===== config.mk =====
export PLATFORM = asap7
export DESIGN_NAME = cla_nibble_serializer_flat
export DESIGN_NICKNAME = d
export VERILOG_FILES = /design/src/rtl/cla_nibble_serializer_if.sv /design/src/rtl/cla_nibble_serializer.sv /design/src/flat_wrapper.sv
export SDC_FILE = /design/constraint.sdc
export NUM_CORES = 1
export LEC_CHECK = 0
export BUFFER_PORTS_ARGS = -buffer_cell BUFx2_ASAP7_75t_R
export CAP_MARGIN = 20
export CELL_PAD_IN_SITES_DETAIL_PLACEMENT = 1
export CELL_PAD_IN_SITES_GLOBAL_PLACEMENT = 2
export CORE_AREA = 1 1 22 20.1
export CORNER = BC
export DETAILED_ROUTE_END_ITERATION = 10
export DIE_AREA = 0 0 23 21.1
export GPL_TIMING_DRIVEN = 0
export MAX_ROUTING_LAYER = M5
export PLACE_DENSITY = 0.85
export SLEW_MARGIN = 15
export SYNTH_ARGS = -nofsm -noshare
export SYNTH_HDL_FRONTEND = slang
export SYNTH_SLANG_ARGS = --single-unit

===== constraint.sdc =====
# times in ps, capacitances in fF
create_clock -name clk -period 270 [get_ports clk]
set_clock_uncertainty 5 [all_clocks]
set_input_delay 13.5 -clock clk [delete_from_list [all_inputs] [get_ports clk]]
set_output_delay 13.5 -clock clk [all_outputs]
set_load 2 [all_outputs]

===== src/rtl/cla_nibble_serializer_if.sv =====
// Operand/result handshake and external 4-bit group-adder bus for cla_nibble_serializer.
// The slave modport is the serializer's view; the master modport is the surrounding logic's view.
interface cla_nibble_serializer_if #(
    parameter int unsigned WIDTH = 64
);
    logic             in_valid;
    logic             in_ready;
    logic [WIDTH-1:0] in_a;
    logic [WIDTH-1:0] in_b;
    logic             in_cin;

    logic [3:0]       grp_a;
    logic [3:0]       grp_b;
    logic             grp_cin;
    logic [3:0]       grp_r;
    logic             grp_p;
    logic             grp_g;

    logic             out_valid;
    logic             out_ready;
    logic [WIDTH-1:0] out_sum;
    logic             out_cout;
    logic             out_ovf;

    modport slave (
        input  in_valid, in_a, in_b, in_cin,
        input  grp_r, grp_p, grp_g,
        input  out_ready,
        output in_ready,
        output grp_a, grp_b, grp_cin,
        output out_valid, out_sum, out_cout, out_ovf
    );

    modport master (
        output in_valid, in_a, in_b, in_cin,
        output grp_r, grp_p, grp_g,
        output out_ready,
        input  in_ready,
        input  grp_a, grp_b, grp_cin,
        input  out_valid, out_sum, out_cout, out_ovf
    );
endinterface


===== src/rtl/cla_nibble_serializer.sv =====
// Digit-serial WIDTH-bit adder front end: feeds one nibble per cycle to an external
// 4-bit group adder, chains the group carry and reassembles the sum with flags.
module cla_nibble_serializer #(
    parameter int unsigned WIDTH = 64
) (
    input  logic                     clk,
    input  logic                     rst_n,
    cla_nibble_serializer_if.slave   bus
);
    localparam int unsigned NIBBLES = WIDTH / 4;
    localparam int unsigned IDX_W   = $clog2(NIBBLES);
    localparam logic [IDX_W-1:0] LAST_IDX = IDX_W'(NIBBLES - 1);

    typedef enum logic [1:0] {
        IDLE,
        RUN,
        DONE
    } state_t;

    state_t           state_q, state_d;
    logic [IDX_W-1:0] idx_q;
    logic [WIDTH-1:0] a_q, b_q, sum_q;
    logic             carry_q;
    logic             accept;
    logic             last;

    assign last = (idx_q == LAST_IDX);

    always_ff @(posedge clk or negedge rst_n) begin
        if (!rst_n) begin
            state_q <= IDLE;
        end else begin
            state_q <= state_d;
        end
    end

    always_comb begin
        state_d       = state_q;
        bus.in_ready  = 1'b0;
        bus.grp_a     = '0;
        bus.grp_b     = '0;
        bus.grp_cin   = 1'b0;
        bus.out_valid = 1'b0;
        bus.out_sum   = '0;
        bus.out_cout  = 1'b0;
        bus.out_ovf   = 1'b0;
        unique case (state_q)
            IDLE: begin
                // Held low while reset is asserted so no handshake is advertised.
                bus.in_ready = rst_n;
                if (bus.in_valid && rst_n) begin
                    state_d = RUN;
                end
            end
            RUN: begin
                bus.grp_a   = a_q[{idx_q, 2'b00} +: 4];
                bus.grp_b   = b_q[{idx_q, 2'b00} +: 4];
                bus.grp_cin = carry_q;
                if (last) begin
                    state_d = DONE;
                end
            end
            DONE: begin
                bus.out_valid = 1'b1;
                bus.out_sum   = sum_q;
                bus.out_cout  = carry_q;
                // MSB operand bits xor sum bit recover the carry into the MSB.
                bus.out_ovf   = a_q[WIDTH-1] ^ b_q[WIDTH-1] ^ sum_q[WIDTH-1] ^ carry_q;
                bus.in_ready  = bus.out_ready;
                if (bus.out_ready) begin
                    state_d = bus.in_valid ? RUN : IDLE;
                end
            end
            default: state_d = IDLE;
        endcase
        accept = bus.in_valid && bus.in_ready;
    end

    always_ff @(posedge clk or negedge rst_n) begin
        if (!rst_n) begin
            idx_q   <= '0;
            a_q     <= '0;
            b_q     <= '0;
            sum_q   <= '0;
            carry_q <= 1'b0;
        end else if (accept) begin
            a_q     <= bus.in_a;
            b_q     <= bus.in_b;
            carry_q <= bus.in_cin;
            idx_q   <= '0;
        end else if (state_q == RUN) begin
            sum_q[{idx_q, 2'b00} +: 4] <= bus.grp_r;
            carry_q <= bus.grp_g | (bus.grp_p & carry_q);
            if (!last) begin
                idx_q <= idx_q + 1'b1;
            end
        end
    end
endmodule


===== src/flat_wrapper.sv =====
// flat-port wrapper written by rule: the top's interface ports become plain ports
module cla_nibble_serializer_flat 
#(
    parameter int unsigned WIDTH = 64
)
  (clk, rst_n, bus_in_valid, bus_in_a, bus_in_b, bus_in_cin, bus_grp_r, bus_grp_p, bus_grp_g, bus_out_ready, bus_in_ready, bus_grp_a, bus_grp_b, bus_grp_cin, bus_out_valid, bus_out_sum, bus_out_cout, bus_out_ovf);
  cla_nibble_serializer_if #(.WIDTH(WIDTH)) bus_i ();
  input  logic clk;
  input  logic rst_n;
  input wire logic [$bits(bus_i.in_valid)-1:0] bus_in_valid;
  input wire logic [$bits(bus_i.in_a)-1:0] bus_in_a;
  input wire logic [$bits(bus_i.in_b)-1:0] bus_in_b;
  input wire logic [$bits(bus_i.in_cin)-1:0] bus_in_cin;
  input wire logic [$bits(bus_i.grp_r)-1:0] bus_grp_r;
  input wire logic [$bits(bus_i.grp_p)-1:0] bus_grp_p;
  input wire logic [$bits(bus_i.grp_g)-1:0] bus_grp_g;
  input wire logic [$bits(bus_i.out_ready)-1:0] bus_out_ready;
  output wire logic [$bits(bus_i.in_ready)-1:0] bus_in_ready;
  output wire logic [$bits(bus_i.grp_a)-1:0] bus_grp_a;
  output wire logic [$bits(bus_i.grp_b)-1:0] bus_grp_b;
  output wire logic [$bits(bus_i.grp_cin)-1:0] bus_grp_cin;
  output wire logic [$bits(bus_i.out_valid)-1:0] bus_out_valid;
  output wire logic [$bits(bus_i.out_sum)-1:0] bus_out_sum;
  output wire logic [$bits(bus_i.out_cout)-1:0] bus_out_cout;
  output wire logic [$bits(bus_i.out_ovf)-1:0] bus_out_ovf;
  assign bus_i.in_valid = bus_in_valid;
  assign bus_i.in_a = bus_in_a;
  assign bus_i.in_b = bus_in_b;
  assign bus_i.in_cin = bus_in_cin;
  assign bus_i.grp_r = bus_grp_r;
  assign bus_i.grp_p = bus_grp_p;
  assign bus_i.grp_g = bus_grp_g;
  assign bus_i.out_ready = bus_out_ready;
  assign bus_in_ready = bus_i.in_ready;
  assign bus_grp_a = bus_i.grp_a;
  assign bus_grp_b = bus_i.grp_b;
  assign bus_grp_cin = bus_i.grp_cin;
  assign bus_out_valid = bus_i.out_valid;
  assign bus_out_sum = bus_i.out_sum;
  assign bus_out_cout = bus_i.out_cout;
  assign bus_out_ovf = bus_i.out_ovf;
  cla_nibble_serializer #(.WIDTH(WIDTH)) u_core (.clk(clk), .rst_n(rst_n), .bus(bus_i));
endmodule

===== asap7_excerpts/config.mk =====
# Excerpt of asap7/config.mk
# A value set with ?= is a default, which the design's own settings replace.
export DONT_USE_CELLS          = *x1p*_ASAP7* *xp*_ASAP7*
export DONT_USE_CELLS          += SDF* ICG*
export MIN_ROUTING_LAYER       ?= M2
export MIN_CLK_ROUTING_LAYER   ?= M4
export MAX_ROUTING_LAYER       ?= M7

===== asap7_excerpts/tech.lef =====
# Excerpt of asap7/lef/asap7_tech_1x_201209.lef
LAYER M1
  TYPE ROUTING ;
  DIRECTION VERTICAL ;
  PITCH 0.036 ;
  WIDTH 0.018 ;
END M1
LAYER M2
  TYPE ROUTING ;
  DIRECTION HORIZONTAL ;
  WIDTH 0.018 ;
  PITCH 0.045 0.036 ;
END M2
LAYER M3
  TYPE ROUTING ;
  DIRECTION VERTICAL ;
  PITCH 0.036 ;
  WIDTH 0.018 ;
END M3
LAYER M4
  TYPE ROUTING ;
  DIRECTION HORIZONTAL ;
  PITCH 0.048 ;
  WIDTH 0.024 ;
END M4
LAYER M5
  TYPE ROUTING ;
  DIRECTION VERTICAL ;
  PITCH 0.048 ;
  WIDTH 0.024 ;
END M5
LAYER M6
  TYPE ROUTING ;
  DIRECTION HORIZONTAL ;
  PITCH 0.064 ;
  WIDTH 0.032 ;
END M6
LAYER M7
  TYPE ROUTING ;
  DIRECTION VERTICAL ;
  PITCH 0.064 ;
  WIDTH 0.032 ;
  TYPE ROUTING ;
  DIRECTION VERTICAL ;
END M7
# Excerpt of asap7/lef/asap7sc7p5t_28_R_1x_220121a.lef
SITE asap7sc7p5t
  CLASS CORE ;
  SIZE 0.054 BY 0.270 ;
END asap7sc7p5t

===== asap7_excerpts/setRC.tcl =====
# Excerpt of asap7/setRC.tcl
# kohm/um and fF/um, for estimates until the routed wires are extracted.
set_layer_rc -layer M2 -resistance 4.62311E-02 -capacitance 1.84542E-01
set_layer_rc -layer M3 -resistance 3.63251E-02 -capacitance 1.53955E-01
set_layer_rc -layer M4 -resistance 2.03083E-02 -capacitance 1.89434E-01
set_layer_rc -layer M5 -resistance 1.93005E-02 -capacitance 1.71593E-01
set_layer_rc -layer M6 -resistance 1.18619E-02 -capacitance 1.76146E-01
set_layer_rc -layer M7 -resistance 1.25311E-02 -capacitance 1.47030E-01
set_wire_rc -signal -resistance 3.23151E-02 -capacitance 1.73323E-01
set_wire_rc -clock -resistance 5.13971E-02 -capacitance 1.44549E-01

===== asap7_excerpts/cells.lib =====
/* An excerpt, not the whole library; the values are those that the flow read. It holds, for a
   selection of cell families, the type with the most total area after synthesis of run 1. It also
   covers part of the worst setup path after synthesis of run 1. Some of that path's arcs have their
   delay table, with only the index points near the path's slews and loads. Of an arc's conditions,
   only those that set its delay on the path are kept. All files have the units and conditions of
   the first. Everything else is left out. */
/* asap7/lib/NLDM/asap7sc7p5t_AO_RVT_FF_nldm_211120.lib.gz */
library (asap7sc7p5t_AO_RVT_FF_nldm_211120) {
  delay_model : table_lookup;
  capacitive_load_unit (1,ff);
  leakage_power_unit : "1pW";
  time_unit : "1ps";
  voltage_unit : "1V";
  nom_temperature : 0;
  nom_voltage : 0.77;
  operating_conditions (PVT_0P77V_0C) {
    process : 1;
    temperature : 0;
    voltage : 0.77;
  }
  lu_table_template (delay_template_7x7_x1) {
    variable_1 : input_net_transition;
    variable_2 : total_output_net_capacitance;
  }
  cell (AO21x2_ASAP7_75t_R) {
    area : 0.10206;
    pin (Y) {
      direction : output;
      function : "(A1 * A2) + (B)";
      timing () {
        related_pin : "B";
        timing_sense : positive_unate;
        timing_type : combinational;
        when : "(!A1 * A2)";
        cell_fall (delay_template_7x7_x1) {
          index_1 ("5, 10");
          index_2 ("1.44, 2.88");
          values ( \
            "18.1785, 20.662", \
            "19.3055, 21.7976" \
          );
        }
      }
    }
    pin (A1) {
      direction : input;
      capacitance : 0.619635;
    }
    pin (A2) {
      direction : input;
      capacitance : 0.635558;
    }
    pin (B) {
      direction : input;
      capacitance : 0.635811;
    }
  }
}
/* asap7/lib/NLDM/asap7sc7p5t_INVBUF_RVT_FF_nldm_220122.lib.gz */
library (asap7sc7p5t_INVBUF_RVT_FF_nldm_211120) {
  lu_table_template (delay_template_7x7_x1) {
    variable_1 : input_net_transition;
    variable_2 : total_output_net_capacitance;
  }
  cell (BUFx2_ASAP7_75t_R) {
    area : 0.0729;
    pin (Y) {
      direction : output;
      function : "A";
      timing () {
        related_pin : "A";
        timing_sense : positive_unate;
        timing_type : combinational;
        cell_rise (delay_template_7x7_x1) {
          index_1 ("10, 20, 40");
          index_2 ("5.76, 11.52");
          values ( \
            "20.7855, 28.5441", \
            "23.4934, 31.2509", \
            "27.2907, 35.1222" \
          );
        }
      }
    }
    pin (A) {
      direction : input;
      capacitance : 0.577042;
    }
  }
  cell (BUFx3_ASAP7_75t_R) {
    area : 0.08748;
    pin (Y) {
      direction : output;
      function : "A";
      timing () {
        related_pin : "A";
        timing_sense : positive_unate;
        timing_type : combinational;
        cell_rise (delay_template_7x7_x1) {
          index_1 ("10, 20, 40");
          index_2 ("2.88, 5.76, 11.52");
          values ( \
            "14.7776, 17.6644, 22.9715", \
            "17.495, 20.3944, 25.6585", \
            "21.1285, 24.0605, 29.4169" \
          );
        }
      }
    }
    pin (A) {
      direction : input;
      capacitance : 0.693513;
    }
  }
}
/* asap7/lib/NLDM/asap7sc7p5t_OA_RVT_FF_nldm_211120.lib.gz */
library (asap7sc7p5t_OA_RVT_FF_nldm_211120) {
  lu_table_template (delay_template_7x7_x1) {
    variable_1 : input_net_transition;
    variable_2 : total_output_net_capacitance;
  }
  cell (OA21x2_ASAP7_75t_R) {
    area : 0.10206;
    pin (Y) {
      direction : output;
      function : "(A1 * B) + (A2 * B)";
      timing () {
        related_pin : "A2";
        timing_sense : positive_unate;
        timing_type : combinational;
        cell_rise (delay_template_7x7_x1) {
          index_1 ("10, 20, 40");
          index_2 ("1.44, 2.88");
          values ( \
            "16.5926, 19.1316", \
            "19.3188, 21.8512", \
            "23.0486, 25.6471" \
          );
        }
      }
    }
    pin (A1) {
      direction : input;
      capacitance : 0.618357;
    }
    pin (A2) {
      direction : input;
      capacitance : 0.64849;
    }
    pin (B) {
      direction : input;
      capacitance : 0.636321;
    }
  }
}
/* asap7/lib/NLDM/asap7sc7p5t_SIMPLE_RVT_FF_nldm_211120.lib.gz */
library (asap7sc7p5t_SIMPLE_RVT_FF_nldm_250407) {
  lu_table_template (delay_template_7x7) {
    variable_1 : input_net_transition;
    variable_2 : total_output_net_capacitance;
  }
  cell (AND2x2_ASAP7_75t_R) {
    area : 0.08748;
    pin (Y) {
      direction : output;
      function : "(A * B)";
      timing () {
        related_pin : "A";
        timing_sense : positive_unate;
        timing_type : combinational;
        cell_fall (delay_template_7x7) {
          index_1 ("40, 80");
          index_2 ("1.44, 2.88");
          values ( \
            "25.0816, 27.4386", \
            "32.54, 35.0937" \
          );
        }
      }
    }
    pin (A) {
      direction : input;
      capacitance : 0.565527;
    }
    pin (B) {
      direction : input;
      capacitance : 0.577011;
    }
  }
  cell (NAND2x1_ASAP7_75t_R) {
    area : 0.08748;
    cell_leakage_power : 73.0228;
    leakage_power () {
      value : 73.0228;
    }
    pin (Y) {
      direction : output;
      function : "(!A) + (!B)";
    }
    pin (A) {
      direction : input;
      capacitance : 1.07898;
    }
    pin (B) {
      direction : input;
      capacitance : 1.08055;
    }
  }
  cell (NAND3x1_ASAP7_75t_R) {
    area : 0.16038;
    pin (Y) {
      direction : output;
      function : "(!A) + (!B) + (!C)";
      timing () {
        related_pin : "C";
        timing_sense : negative_unate;
        timing_type : combinational;
        cell_rise (delay_template_7x7) {
          index_1 ("10, 20");
          index_2 ("2.88, 5.76");
          values ( \
            "18.5541, 26.3416", \
            "21.9882, 29.7872" \
          );
        }
      }
    }
    pin (A) {
      direction : input;
      capacitance : 1.42068;
    }
    pin (B) {
      direction : input;
      capacitance : 1.38196;
    }
    pin (C) {
      direction : input;
      capacitance : 1.33341;
    }
  }
  cell (NOR2x1_ASAP7_75t_R) {
    area : 0.08748;
    cell_leakage_power : 45.8729;
    leakage_power () {
      value : 45.8729;
    }
    pin (Y) {
      direction : output;
      function : "(!A * !B)";
    }
    pin (A) {
      direction : input;
      capacitance : 1.08944;
    }
    pin (B) {
      direction : input;
      capacitance : 1.10419;
    }
  }
}
/* asap7/lib/NLDM/asap7sc7p5t_SEQ_RVT_FF_nldm_220123.lib */
library (asap7sc7p5t_SEQ_RVT_FF_nldm_220123) {
  lu_table_template (delay_template_7x7) {
    variable_1 : input_net_transition;
    variable_2 : total_output_net_capacitance;
  }
  cell (DFFASRHQNx1_ASAP7_75t_R) {
    area : 0.37908;
    leakage_power () {
      value : 190.671;
    }
    pin (QN) {
      direction : output;
      function : "IQN";
      timing () {
        related_pin : "CLK";
        timing_sense : non_unate;
        timing_type : rising_edge;
        cell_fall (delay_template_7x7) {
          index_1 ("5, 10, 20");
          index_2 ("5.76, 11.52");
          values ( \
            "56.3899, 71.9257", \
            "57.9249, 73.4601", \
            "60.73, 76.2625" \
          );
        }
      }
    }
    pin (CLK) {
      direction : input;
      capacitance : 0.503152;
    }
    pin (D) {
      direction : input;
      capacitance : 0.623429;
    }
    pin (RESETN) {
      direction : input;
      capacitance : 0.802909;
    }
    pin (SETN) {
      direction : input;
      capacitance : 1.16446;
    }
    ff (IQN,IQNN) {
      clear : "!SETN";
      clocked_on : "CLK";
      next_state : "!D";
      preset : "!RESETN";
    }
  }
}

[Word-level counts from Yosys, hierarchy flattened]
Index checks and enable logic that the tools add are counted.
Storage, ports and cells
  output and inout bits: 77
  word-level logic and storage cells: 51
  register bits: 199
  bits of input ports: 139
Operators by class
  shift-type cells: 4
  multiplexer cells: 19
  equality and inequality tests: 7
  $add $sub $neg: 2
  bitwise logic cells: 6
  reduce and logical (&&, ||, !) cells: 7
Operators by type and width (count)
  indexed part select 64 x 7 -> 4 bit: 2
  bitwise mux 64 bit: 1
  two-way mux 64 bit: 1
  variable shift 4 x 8 -> 64 bit, first input constant: 1
  indexed part select 4 x 8 -> 64 bit: 1
  two-way mux 4 bit: 5
  negator 6 -> 8 bit: 1
  two-way mux 1 bit: 7
  two-way mux 2 bit: 3
  != test 2 x 1 -> 1 bit, second input constant: 3
  case mux 2 bit (3 select lines): 1
  adder 4 x 1 -> 4 bit, second input constant: 1
  equality test 4 bit, second input constant: 1
  AND reduction 2 bit: 2
  AND reduction 3 bit: 1
  bitwise XOR 1 bit: 3
  equality test 2 x 1 -> 1 bit, second input constant: 1
  equality test 2 bit, second input constant: 1
  logical AND 1 bit: 2
  zero test 2 bit: 1
  != test 2 bit, second input constant: 1
  case mux 1 bit (2 select lines): 1
  nonzero test 2 bit: 1
  AND 1 bit: 1
  2 further kinds: 2

[Depth between registers and ports, before layout]
Gate-level depths: netlist of run 1.
  depth in word-level cells: 5
  depth in mapped cells: 8
  gate-level depth less buffers: 5

[Worst setup path after synthesis of run 1]
No wires, ideal clock.
  path type: register to register
  from: reg u_core.state_q[1]
  to: reg u_core.a_q[10]
  required time: 250.3 ps
  setup time: 14.7 ps
  path slack: 62.5 ps
  arrival: 187.8 ps
  period minus slack after synthesis: 207.5 ps
  buffers on the path: 2
  stages on the path, launching flop included: 7
  cell sequence: DFFASRHQNx1 > AND2x2 > AO21x2 > NAND3x1 > BUFx3 > BUFx2 > OA21x2
Between the ends
  cells in the longest elaborated chain, start to end: 3
  elaborated cells between the ends (all ways): 4
  classes of those cells: 1 x eq/ne; 1 x mux; 2 x reduce/logical
Ends and longest elaborated chain
  from (decl): RTL line cla_nibble_serializer.sv:20  | state_t state_q, state_d;
  from (signal assigned): RTL line cla_nibble_serializer.sv:33  | state_q <= state_d;
  equality test 2 bit or zero test 2 bit (tied branches): RTL line cla_nibble_serializer.sv:47  | unique case (state_q)
  case mux 1 bit (2 select lines) *: RTL line cla_nibble_serializer.sv:47
  logical AND 1 bit *: RTL line cla_nibble_serializer.sv:76  | accept = bus.in_valid && bus.in_ready;
  to (signal assigned): RTL line cla_nibble_serializer.sv:87  | a_q <= bus.in_a;
  to (decl): RTL line cla_nibble_serializer.sv:22  | logic [WIDTH-1:0] a_q, b_q, sum_q;
Mark *: on every way between the ends. The rest lies on a longest branch, timed or not.
A chain may end at the register's enable or synchronous reset.

[Final worst setup path of run 1]
  from: in rst_n
  to: reg u_core.carry_q
Between the ends
  cells in the longest elaborated chain, start to end: 3
  elaborated cells between the ends (all ways): 4
  classes of those cells: 2 x mux; 2 x reduce/logical
Ends and longest elaborated chain
  from (decl): RTL line flat_wrapper.sv:9  | input logic rst_n;
  case mux 1 bit (2 select lines) *: RTL line cla_nibble_serializer.sv:47
  logical AND 1 bit *: RTL line cla_nibble_serializer.sv:76
  two-way mux 1 bit or nonzero test 2 bit (tied branches)
  to (signal assigned): RTL line cla_nibble_serializer.sv:89  | carry_q <= bus.in_cin;
  to (signal assigned): RTL line cla_nibble_serializer.sv:93  | carry_q <= bus.grp_g | (bus.grp_p & carry_q);
  to (decl): RTL line cla_nibble_serializer.sv:23  | logic carry_q;
Marks and branches as above.

[Cells and area after synthesis of run 1, for the excerpt's cell types]
Cells by type
  DFFASRHQNx1: count 199, total area 75.437 µm²
  NOR2x1: count 134, total area 11.722 µm²
  NAND2x1: count 132, total area 11.547 µm²
  OA21x2: count 78, total area 7.961 µm²
  AND2x2: count 55, total area 4.811 µm²
  BUFx2: count 58, total area 4.228 µm²
  BUFx3: count 16, total area 1.400 µm²
  NAND3x1: count 1, total area 0.160 µm²
  AO21x2: count 1, total area 0.102 µm²
  types not in the excerpt (21): count 318, total area 30.764 µm²
  total: count 992, total area 148.133 µm²

[Cell delays on the worst setup path before layout of run 1]
No wires, ideal clock.
Start of the path
  path type: register to register
  clock arrival at the launching flip-flop: 0.0 ps
Arc by arc
  DFFASRHQNx1: timing arc CLK -> QN, edges rise -> fall, input slew 0.0 ps, load capacitance 6.38 fF, arc delay 56.5 ps
  AND2x2: timing arc A -> Y, edges fall -> fall, input slew 43.3 ps, load capacitance 0.64 fF, arc delay 24.4 ps
  AO21x2: timing arc B -> Y, edges fall -> fall, input slew 6.7 ps, load capacitance 2.49 fF, arc delay 20.4 ps
  NAND3x1: timing arc C -> Y, edges fall -> rise, input slew 10.8 ps, load capacitance 3.00 fF, arc delay 19.2 ps
  BUFx3: timing arc A -> Y, edges rise -> rise, input slew 28.0 ps, load capacitance 8.02 fF, arc delay 23.9 ps
  BUFx2: timing arc A -> Y, edges rise -> rise, input slew 19.5 ps, load capacitance 6.90 fF, arc delay 24.9 ps
  OA21x2: timing arc A2 -> Y, edges rise -> rise, input slew 23.5 ps, load capacitance 0.62 fF, arc delay 18.5 ps
At the end point
  arrival: 187.8 ps
  required time: 250.3 ps
  path slack: 62.5 ps

==> flow_metrics.env, run 1 <==
export IMPL_outcome="finished with violations"
export IMPL_violations="setup timing"
export IMPL_root_buffer="BUFx4"
export IMPL_htree_levels=4
export IMPL_dpl_hpwl_um=3110
export IMPL_start_util_pct=37.4
export IMPL_antennaDiodeCount=0
export IMPL_m2_length_um=1830
export IMPL_drtIter0Drc=248
export IMPL_arrival_ps=337
export IMPL_crit_path_start_kind="input port"
export IMPL_holdWs_ps=2.93
export IMPL_slew_viol_final=0
export IMPL_drt_wl_total_um=5330
export IMPL_core_area_sq_um=396
export IMPL_required_ps=321
export IMPL_cts_sinks=199
export IMPL_max_freq_ghz=3.50
export IMPL_irDropWorstVdd_uv=8040
export IMPL_timing_rr_start="u_core.state_q[1]$_DFFE_PN0P_"
export IMPL_io_buffer_count=212
export IMPL_yosys_cell_types_count=30
export IMPL_holdPathStages=6
export IMPL_finalSetupViolCount=115
export IMPL_viasPerCell=6.63
export IMPL_switching_power_uw=2520
export IMPL_dp_cells=1545
export IMPL_slew_headroom_pct=44.3
export IMPL_yosysSeqAreaShare_pct=50.9
export IMPL_ant_nets=0
export IMPL_avgRoutedWirePerCell_um=2.51
export IMPL_grt_ovfl_total=0
export IMPL_rrSetupSlack_ps=17
export IMPL_drive_above_1_share_pct=54.5
export IMPL_fin_nets=2106
export IMPL_r2r_end="u_core.carry_q$_DFFE_PN0P_"
export IMPL_min_delay_worst_endpoint="u_core.a_q[16]$_DFFE_PN0P_"
export IMPL_rows=70
export IMPL_hold_violations=0
export IMPL_worstHoldStart="bus_in_a[16]"
export IMPL_numCtsBuffers=17
export IMPL_dr_wl_m3_um=2830
export IMPL_power_leakage_uw=0.116
export IMPL_synthesis_area_sq_um=148
export IMPL_grt_max_degree=69
export IMPL_routabilityCongestion=0.616
export IMPL_grt_pass1_vias=12200
export IMPL_clockPowerShare_pct=13.1
export IMPL_fin_crit_ps=286
export IMPL_syn_area_per_cell_sq_um=0.149
export IMPL_grt_pass1_wl_um=6940
export IMPL_reg2regPathDepth=11
export IMPL_stdcell_count=2119
export IMPL_track_usage_pct=14.9
export IMPL_comb_power_share_pct=51.6
export IMPL_crit_fanout=66
export IMPL_worst_pin_slew_ps=178
export IMPL_period_share_pct=106
export IMPL_pwr_share_seq_pct=35.3
export IMPL_yosys_warnings=1
export IMPL_totalNegativeSetupSlack_ps=-642
export IMPL_rsz0062_at_grt="yes"
export IMPL_die_h_um=21.1
export IMPL_crit_type="input port to register"
export IMPL_cts_tree="done"
export IMPL_synthToLayoutAreaGrowth_pct=51.1
export IMPL_p_sw_share_pct=36.7
export IMPL_drtPass1Iterations=4
export IMPL_cap_viol_max_count=0
export IMPL_insertion_delay_ps=67
export IMPL_fillers=3024
export IMPL_drc_errors=0
export IMPL_hold_class="input port to register"
export IMPL_io_pins=216
export IMPL_ys_seq_elements=199
export IMPL_powerDensity_nw_per_um2=30600
export IMPL_intPower_uw=4340
export IMPL_die_w_um=23
export IMPL_m4WireLength_um=482
export IMPL_setup_slack_ps=-15.9
export IMPL_clk_pin_slew_ps=15
export IMPL_synthCells=992
export IMPL_crit_path_end_kind="register"
export IMPL_max_clock_path_buffers=2
export IMPL_via_count=14000
export IMPL_die_area_sq_um=485
state kept, by name (all words and copies together) (netlist names):
name and count:
u_core.sum_q 64, u_core.state_q 2, u_core.idx_q 4, u_core.a_q 64
u_core.b_q 64, u_core.carry_q 1
per-layer routing:
metal / share of wire, % / vias to the layer above / GRT usage, %
M3: 53 / 1047 / 23.8
M6: 0 / 0 / -
M1: - / 5038 / -
M5: 3.5 / 0 / 3.15
M7: 0 / - / -
M4: 9.0 / 168 / 2.35
M2: 34 / 7794 / 26.4
what timing repair did:
item / in CTS / in global routing
endpoints found under the setup margin: 37 / 135
resized for setup: 41 / 10
cloned: 2 / 0
hold endpoints to repair: 337 / 190
setup buffers: 2 / 0
hold buffers: 317 / 224
pin swaps: 4 / 3
final cells by class:
type / count / area [sq um] / share of cell area (%)
Buffer: 83 / 9.07 / 4.05
Inverter: 55 / 2.48 / 1.11
Clock buffer: 23 / 4.37 / 1.95
Tap cell: 140 / 4.08 / 1.82
Tie cell: 199 / 8.70 / 3.89
Timing Repair Buffer: 758 / 56.2 / 25.1
Clock inverter: 8 / 0.948 / 0.423
Sequential cell: 199 / 75.4 / 33.7
Multi-Input combinational cell: 654 / 62.5 / 27.9
power groups by stage:
stage	registers [uW]	clock network [uW]	logic [uW]
after global routing	2440	931	3650
final	2420	900	3530
after detailed placement	2420	0	2780
after CTS	2400	899	3260
after floorplan	2350	0	2310
after global placement	2430	0	2750
critical path, stage by stage:
cell and delay, ps:
BUFx2 11, BUFx2 12, BUFx2 12, BUFx5 15, BUFx2 20, BUFx16f 21
AND2x2 36, AO21x2 22, AND3x1 14, BUFx3 19, BUFx4f 23, AO221x1 24
BUFx2 13, OA21x2 12, BUFx2 13, BUFx2 12
how the worst max path moves through the flow:
stage	start	end	slack, ps	cells after the start
after floorplan	u_core.state_q[1]$_DFFE_PN0P_	u_core.a_q[10]$_DFFE_PN0P_	63	6
after global placement	rst_n	u_core.a_q[18]$_DFFE_PN0P_	-218	8
after detailed placement	rst_n	u_core.a_q[10]$_DFFE_PN0P_	29	8
after CTS	u_core.idx_q[1]$_DFFE_PN0P_	bus_grp_a[2]	-8	7
after global routing	u_core.idx_q[1]$_DFFE_PN0P_	bus_grp_b[0]	-18	8
final	rst_n	u_core.carry_q$_DFFE_PN0P_	-16	16
stage by stage:
stage               utilization (%)  setup slack, ps  total power (uW)  instance area (sq um)
floorplan                         -             62.5              4650                    157
global placement               44.5             -218              5180                    176
detailed placement             44.8             28.9              5200                    177
CTS                            52.4            -8.24              6560                    207
global route                   56.5            -18.3              7030                    224
finish                         56.5            -15.9              6850                    224
cell families after synthesis:
group / count (synthesis) / share of synthesized area, %
other cells: 1 / 0.0295
simple gates: 366 / 21.9
flops: 199 / 50.9
xor+xnor: 3 / 0.325
buf+inv: 138 / 6.95
compound gates: 285 / 19.9
cells in the final DEF, fill, tap and decap left out, types with 4 or more instances in the layout:
cell type and n:
OA21x2 78, INVx1 51, AND2x2 55, NAND2x1 129
AO21x1 116, BUFx3 24, OR3x1 17, OR5x1 5
NAND2x2 4, BUFx10 16, BUFx6f 8, BUFx8 4
BUFx2 791, NOR2x1 134, BUFx4f 4, BUFx12f 11
AND3x1 11, OAI22x1 14, TIEHIx1 199, DFFASRHQNx1 199
OAI21x1 7, OA211x2 48, AOI21x1 9, OA33x2 10
OR4x1 5
cell usage after synthesis:
master / n / area share, %
DFFASRHQNx1: 199 / 51
NOR2x1: 134 / 7.9
NAND2x1: 132 / 7.8
AO21x1: 116 / 6.9
OA21x2: 78 / 5.4
BUFx2: 58 / 2.9
AND2x2: 55 / 3.2
INVx1: 52 / 1.5
OA211x2: 48 / 3.8
OR3x1: 17 / 1.0
BUFx3: 16 / 0.94
OAI22x1: 14 / 1.4
AND3x1: 11 / 0.65
OA33x2: 10 / 0.98
AOI21x1: 9 / 0.71
BUFx12f: 8 / 1.4
OAI21x1: 7 / 0.55
OR4x1: 5 / 0.34
OR5x1: 5 / 0.39
AND4x1: 3 / 0.21
INVx2: 3 / 0.12
XNOR2x2: 3 / 0.32
OR2x2: 2 / 0.12
AO21x2: 1 / 0.069
AO221x1: 1 / 0.098
BUFx4f: 1 / 0.079
NAND2x2: 1 / 0.098
NAND3x1: 1 / 0.11
OA22x2: 1 / 0.098
TIEHIx1: 1 / 0.030
Note: power is estimated with default switching activity, not from simulation.
==> run 2, diff against run 1 <==
HOLD_SLACK_MARGIN = 10.0   (was not set)
==> run 2 against run 1 <==
  * The flow still finishes with violations (setup timing)
  * Cell count is 4.5% higher
  * Non-clock buffer count is 96 higher
  * Sequential power about the same
  * Final area up 3.1%
  * Flip-flop and latch count is the same
  * Core utilization up 1.7 points
  * Critical path type unchanged
  * Routed wire length increased by 12%
  * First-iteration DRC count increased by 22%
==> flow_metrics.env, run 2 (synthesis gave the netlist of run 1 again) <==
export IMPL_outcome="finished with violations"
export IMPL_violations="setup timing"
export IMPL_core_area_sq_um=396
export IMPL_die_area_sq_um=485
export IMPL_insertion_delay_ps=67
export IMPL_arrival_ps=329
export IMPL_cts_sinks=199
export IMPL_io_buffer_count=212
export IMPL_fin_nets=2202
export IMPL_drt_wl_total_um=5950
export IMPL_drtPass1Iterations=4
export IMPL_rsz0062_at_grt="yes"
export IMPL_antennaDiodeCount=0
export IMPL_final_cell_mix="887 x BUFx2, 199 x DFFASRHQNx1, 199 x TIEHIx1, 134 x NOR2x1, 129 x NAND2x1"
export IMPL_power_leakage_uw=0.120
export IMPL_finalSetupViolCount=132
export IMPL_fin_crit_ps=286
export IMPL_clockPowerShare_pct=13.0
export IMPL_dpl_hpwl_um=3110
export IMPL_setup_slack_ps=-15.8
export IMPL_io_pins=216
export IMPL_drc_errors=0
export IMPL_top_regs="u_core.a_q x64, u_core.b_q x64, u_core.sum_q x64"
export IMPL_required_ps=313
export IMPL_rows=70
export IMPL_drive_above_1_share_pct=56.6
export IMPL_period_share_pct=106
export IMPL_avgRoutedWirePerCell_um=2.69
export IMPL_hold_violations=0
export IMPL_cap_viol_max_count=0
export IMPL_htree_levels=4
export IMPL_max_freq_ghz=3.50
export IMPL_crit_path_start_kind="input port"
export IMPL_max_clock_path_buffers=2
export IMPL_comb_power_share_pct=52.2
export IMPL_slew_headroom_pct=47.9
export IMPL_grt_ovfl_total=0
export IMPL_totalNegativeSetupSlack_ps=-1099
export IMPL_viasPerCell=6.80
export IMPL_place_ws_ps=28.9
export IMPL_die_h_um=21.1
export IMPL_track_usage_pct=14.9
export IMPL_drtIter0Drc=302
export IMPL_via_count=15100
export IMPL_crit_type="input port to register"
export IMPL_die_w_um=23
export IMPL_synthToLayoutAreaGrowth_pct=55.8
export IMPL_irDropWorstVdd_uv=8180
export IMPL_crit_fanout=66
export IMPL_numCtsBuffers=17
export IMPL_power_uw=7000
export IMPL_start_util_pct=37.4
export IMPL_crit_path_end_kind="register"
export IMPL_root_buffer="BUFx4"
export IMPL_p_sw_share_pct=37.4
export IMPL_powerDensity_nw_per_um2=30300
export IMPL_pwr_share_seq_pct=34.8
export IMPL_hold_class="input port to register"
export IMPL_worst_pin_slew_ps=167
export IMPL_cts_tree="done"
export IMPL_grt_max_degree=69
export IMPL_final_common_cell="BUFx2"
export IMPL_routabilityCongestion=0.616
export IMPL_grt_pass1_wl_um=6950
export IMPL_clk_pin_slew_ps=14
export IMPL_ant_nets=0
export IMPL_switching_power_uw=2620
export IMPL_slew_viol_final=0
export IMPL_intPower_uw=4380
export IMPL_grt_pass1_vias=12200
[run 2: final timing paths]
kind                                                from                            to  slack, ps  cells past startpoint
setup / recovery                                   rst_n     u_core.b_q[5]$_DFFE_PN0P_        -16                     16
hold / removal                                 bus_grp_p    u_core.carry_q$_DFFE_PN0P_         13                      6
setup reg to reg           u_core.state_q[1]$_DFFE_PN0P_     u_core.b_q[5]$_DFFE_PN0P_         21                     10
hold reg to reg             u_core.sum_q[20]$_DFFE_PN0P_  u_core.sum_q[20]$_DFFE_PN0P_         36                      1
max in group asynchronous                          rst_n    u_core.b_q[15]$_DFFE_PN0P_        119                      8
min in group asynchronous                          rst_n  u_core.sum_q[12]$_DFFE_PN0P_         18                      7
[run 2: metrics by stage]
stage | util, % | cells | instance area [sq um] | hold slack (ps)
after floorplan | - | 1190 | 157 | -8.40
after global placement | 44.5 | 1542 | 176 | 18.3
after detailed placement | 44.8 | 1545 | 177 | 16.3
after CTS | 52.4 | 1899 | 208 | -35.4
after global routing | 58.3 | 2215 | 231 | 10.8
final | 58.3 | 2215 | 231 | 13.1
[run 2: layout make-up]
class                           instances  area [sq um]
Clock inverter                          8         0.948
Buffer                                 83          8.89
Tie cell                              199          8.70
Fill cell                            3074           165
Inverter                               55          2.48
Timing Repair Buffer                  854          63.2
Multi-Input combinational cell        654          62.6
Clock buffer                           23          4.37
Tap cell                              140          4.08
Sequential cell                       199          75.4
[run 2: layer usage]
layer | routed length, um | vias up | part of all wire (%) | track usage, %
M7 | 0 | - | 0 | -
M6 | 0 | 0 | 0 | -
M5 | 242 | 0 | 4.1 | 3.06
M4 | 584 | 205 | 9.8 | 2.36
M3 | 3200 | 1286 | 54 | 24.0
M2 | 1920 | 8338 | 32 | 26.4
M1 | - | 5230 | - | -
[run 2: power groups by stage]
| stage | Combinational (uW) | Sequential, uW | Clock, uW |
|---|---|---|---|
| 6_report | 3650 | 2440 | 909 |
| 3_3_place_gp | 2750 | 2430 | 0 |
| 3_5_place_dp | 2780 | 2420 | 0 |
| 4_1_cts | 3270 | 2400 | 899 |
| 5_1_grt | 3750 | 2450 | 937 |
| 2_1_floorplan | 2310 | 2350 | 0 |
[run 2: what timing repair did]
action                                  CTS  global route
hold buffers                            319           316
pin swaps                                 4             3
endpoints found under the hold margin   341           191
setup buffers                             2             0
cloned                                    2             0
endpoints found under the setup margin   37            36
resized for setup                        41             8
[run 2: worst max-delay path: stages]
cell     delay [ps]
BUFx2            11
BUFx2            12
BUFx2            12
BUFx5            15
BUFx2            13
BUFx2            20
BUFx16f          21
AND2x4           32
AO21x2           22
AND3x1           14
BUFx3            19
BUFx12f          21
BUFx12f          19
NOR2x1           10
AO21x1           16
BUFx2            15
==> run 3, diff against run 2 <==
CELL_PAD_IN_SITES_DETAIL_PLACEMENT = not set   (was 1)
CELL_PAD_IN_SITES_GLOBAL_PLACEMENT = not set   (was 2)
CORE_AREA = 1 1 18.3 16.8   (was 1 1 22 20.1)
DIE_AREA = 0 0 19.3 17.8   (was 0 0 23 21.1)
PLACE_DENSITY = 0.84   (was 0.85)
==> run 3 against run 2 <==
  * The run still ends with setup timing unresolved
  * Largest power group unchanged
  * Flip-flop and latch count did not move
  * Fmax fell by 0.63%
  * Sequential share of layout area barely moved
==> flow_metrics.env, run 3 (synthesis gave the netlist of run 1 again) <==
export IMPL_outcome="finished with violations"
export IMPL_track_usage_pct=18.6
export IMPL_finalSetupViolCount=8
export IMPL_ant_nets=0
export IMPL_drt_wl_total_um=5710
export IMPL_drc_errors=0
export IMPL_slew_headroom_pct=20.6
export IMPL_power_leakage_uw=0.121
export IMPL_fin_crit_ps=288
export IMPL_drtIter0Drc=580
export IMPL_stdcell_area_sq_um=231
export IMPL_dpl_hpwl_um=2690
export IMPL_synthToLayoutAreaGrowth_pct=56.0
export IMPL_fin_nets=2210
export IMPL_grt_max_degree=74
export IMPL_htree_levels=4
export IMPL_routabilityCongestion=0.654
export IMPL_crit_top_cell="BUFx6f"
export IMPL_clk_pin_slew_ps=17
export IMPL_rsz0062_at_grt="yes"
export IMPL_powerDensity_nw_per_um2=30500
export IMPL_crit_slowest_cell="DFFASRHQNx1"
export IMPL_max_freq_ghz=3.48
export IMPL_arrival_ps=269
export IMPL_crit_path_start_kind="register"
export IMPL_fillers=819
export IMPL_place_area_sq_um=176
export IMPL_drtPass1Iterations=4
export IMPL_hold_class="input port to register"
export IMPL_worst_pin_slew_ps=254
export IMPL_final_cell_mix="891 x BUFx2, 199 x DFFASRHQNx1, 199 x TIEHIx1, 134 x NOR2x1, 130 x NAND2x1"
export IMPL_holdWs_ps=10.7
export IMPL_crit_fanout=8
export IMPL_start_util_pct=54.9
export IMPL_die_h_um=17.8
export IMPL_drive_above_1_share_pct=56.7
export IMPL_io_pins=216
export IMPL_antennaDiodeCount=0
export IMPL_insertion_delay_ps=67
export IMPL_required_ps=252
export IMPL_period_share_pct=107
export IMPL_core_area_sq_um=270
export IMPL_setup_slack_ps=-17.6
export IMPL_die_w_um=19.3
export IMPL_hold_violations=0
export IMPL_grt_ovfl_total=0
export IMPL_violations="setup timing"
export IMPL_top_regs="u_core.a_q x64, u_core.b_q x64, u_core.sum_q x64"
export IMPL_cap_viol_max_count=0
export IMPL_final_common_cell="BUFx2"
export IMPL_grt_pass1_wl_um=6180
export IMPL_rows=58
export IMPL_io_buffer_count=212
export IMPL_slew_viol_final=0
export IMPL_cts_tree="done"
export IMPL_crit_path_end_kind="output pin"
export IMPL_root_buffer="BUFx4"
export IMPL_viasPerCell=7.22
export IMPL_max_stage_delay_ps=44
export IMPL_grt_pass1_vias=12000
export IMPL_max_clock_path_buffers=2
export IMPL_avgRoutedWirePerCell_um=2.59
export IMPL_numCtsBuffers=17
export IMPL_crit_type="register to output pin"
export IMPL_path_cells="BUFx6f, BUFx12f, BUFx6f, AND2x4, AO21x1, OAI22x1, OR4x1, AND4x1, BUFx3"
export IMPL_die_area_sq_um=344
export IMPL_irDropWorstVdd_uv=12200
export IMPL_via_count=15900
export IMPL_cts_sinks=199
-- run 3: changes by cell type in the layout (fill, tap and decap cells not counted), moves of 2 or more --
cell,delta
BUFx8,-3
BUFx4f,-2
CKINVDCx6p67,+2
BUFx2,+4
BUFx3,+5
CKINVDCx5p33,+2
-- run 3: final timing paths --
check | start | to | slack, ps | cells after the start
max | u_core.idx_q[1]$_DFFE_PN0P_ | bus_grp_a[0] | -18 | 9
min in group asynchronous | rst_n | u_core.sum_q[49]$_DFFE_PN0P_ | 15 | 6
min | bus_out_ready | u_core.state_q[1]$_DFFE_PN0P_ | 11 | 7
max in group asynchronous | rst_n | u_core.sum_q[63]$_DFFE_PN0P_ | 159 | 6
max reg2reg | u_core.state_q[1]$_DFFE_PN0P_ | u_core.carry_q$_DFFE_PN0P_ | 3 | 12
min reg2reg | u_core.sum_q[20]$_DFFE_PN0P_ | u_core.sum_q[20]$_DFFE_PN0P_ | 37 | 1
-- run 3: layout make-up --
cell class                 instances  area [sq um]  area share [%]
inverter                          55          2.48            1.07
sequential                       199          75.4            32.6
tap                              116          3.38            1.46
multi-input combinational        654          62.6            27.1
clock inverter                    13          2.41            1.04
timing repair buffer             862          63.7            27.6
tie                              199          8.70            3.77
buffer                            83          8.85            3.83
clock buffer                      18          3.54            1.53
-- run 3: power breakdown --
group	internal, uW	switching, uW	total (uW)
logic	2000	1710	3710
clock network	406	484	891
registers	1940	511	2450
-- run 3: per-stage QoR --
stage / setup TNS [ps] / cells / utilization [%] / total power, uW / worst slack [ps]
3_5_place_dp: -59.0 / 1520 / 65.4 / 5150 / -2.27
6_report: -96.7 / 2199 / 85.7 / 7050 / -17.6
4_1_cts: -24.3 / 1869 / 76.7 / 6490 / -6.58
3_3_place_gp: -27749 / 1518 / 65.1 / 5120 / -213
5_1_grt: -108 / 2199 / 85.7 / 7130 / -18.3
2_1_floorplan: 0 / 1190 / - / 4650 / 62.5
-- run 3: critical path: cells and delay by family (launching register included) --
family,cells,cell delay [ps]
DFF,1,44
AOI/OAI and AO/OA,2,32
and+or+nand+nor,3,56
buffers and inverters,4,65
-- run 3: routing by layer --
metal | global-route usage (%) | up-vias | wire (um)
M7 | - | - | 0
M6 | - | 0 | 0
M5 | 4.18 | 0 | 364
M4 | 3.37 | 399 | 944
M3 | 30.6 | 2228 | 2930
M2 | 31.7 | 8006 | 1470
M1 | - | 5246 | -
-- run 3: what timing repair did --
action / CTS / global route
setup buffers: 4 / 1
endpoints found under the setup margin: 37 / 25
pin swaps: 9 / 6
hold buffers: 313 / 329
cloned: 1 / 0
hold endpoints to repair: 322 / 273
gates resized for setup: 42 / 5
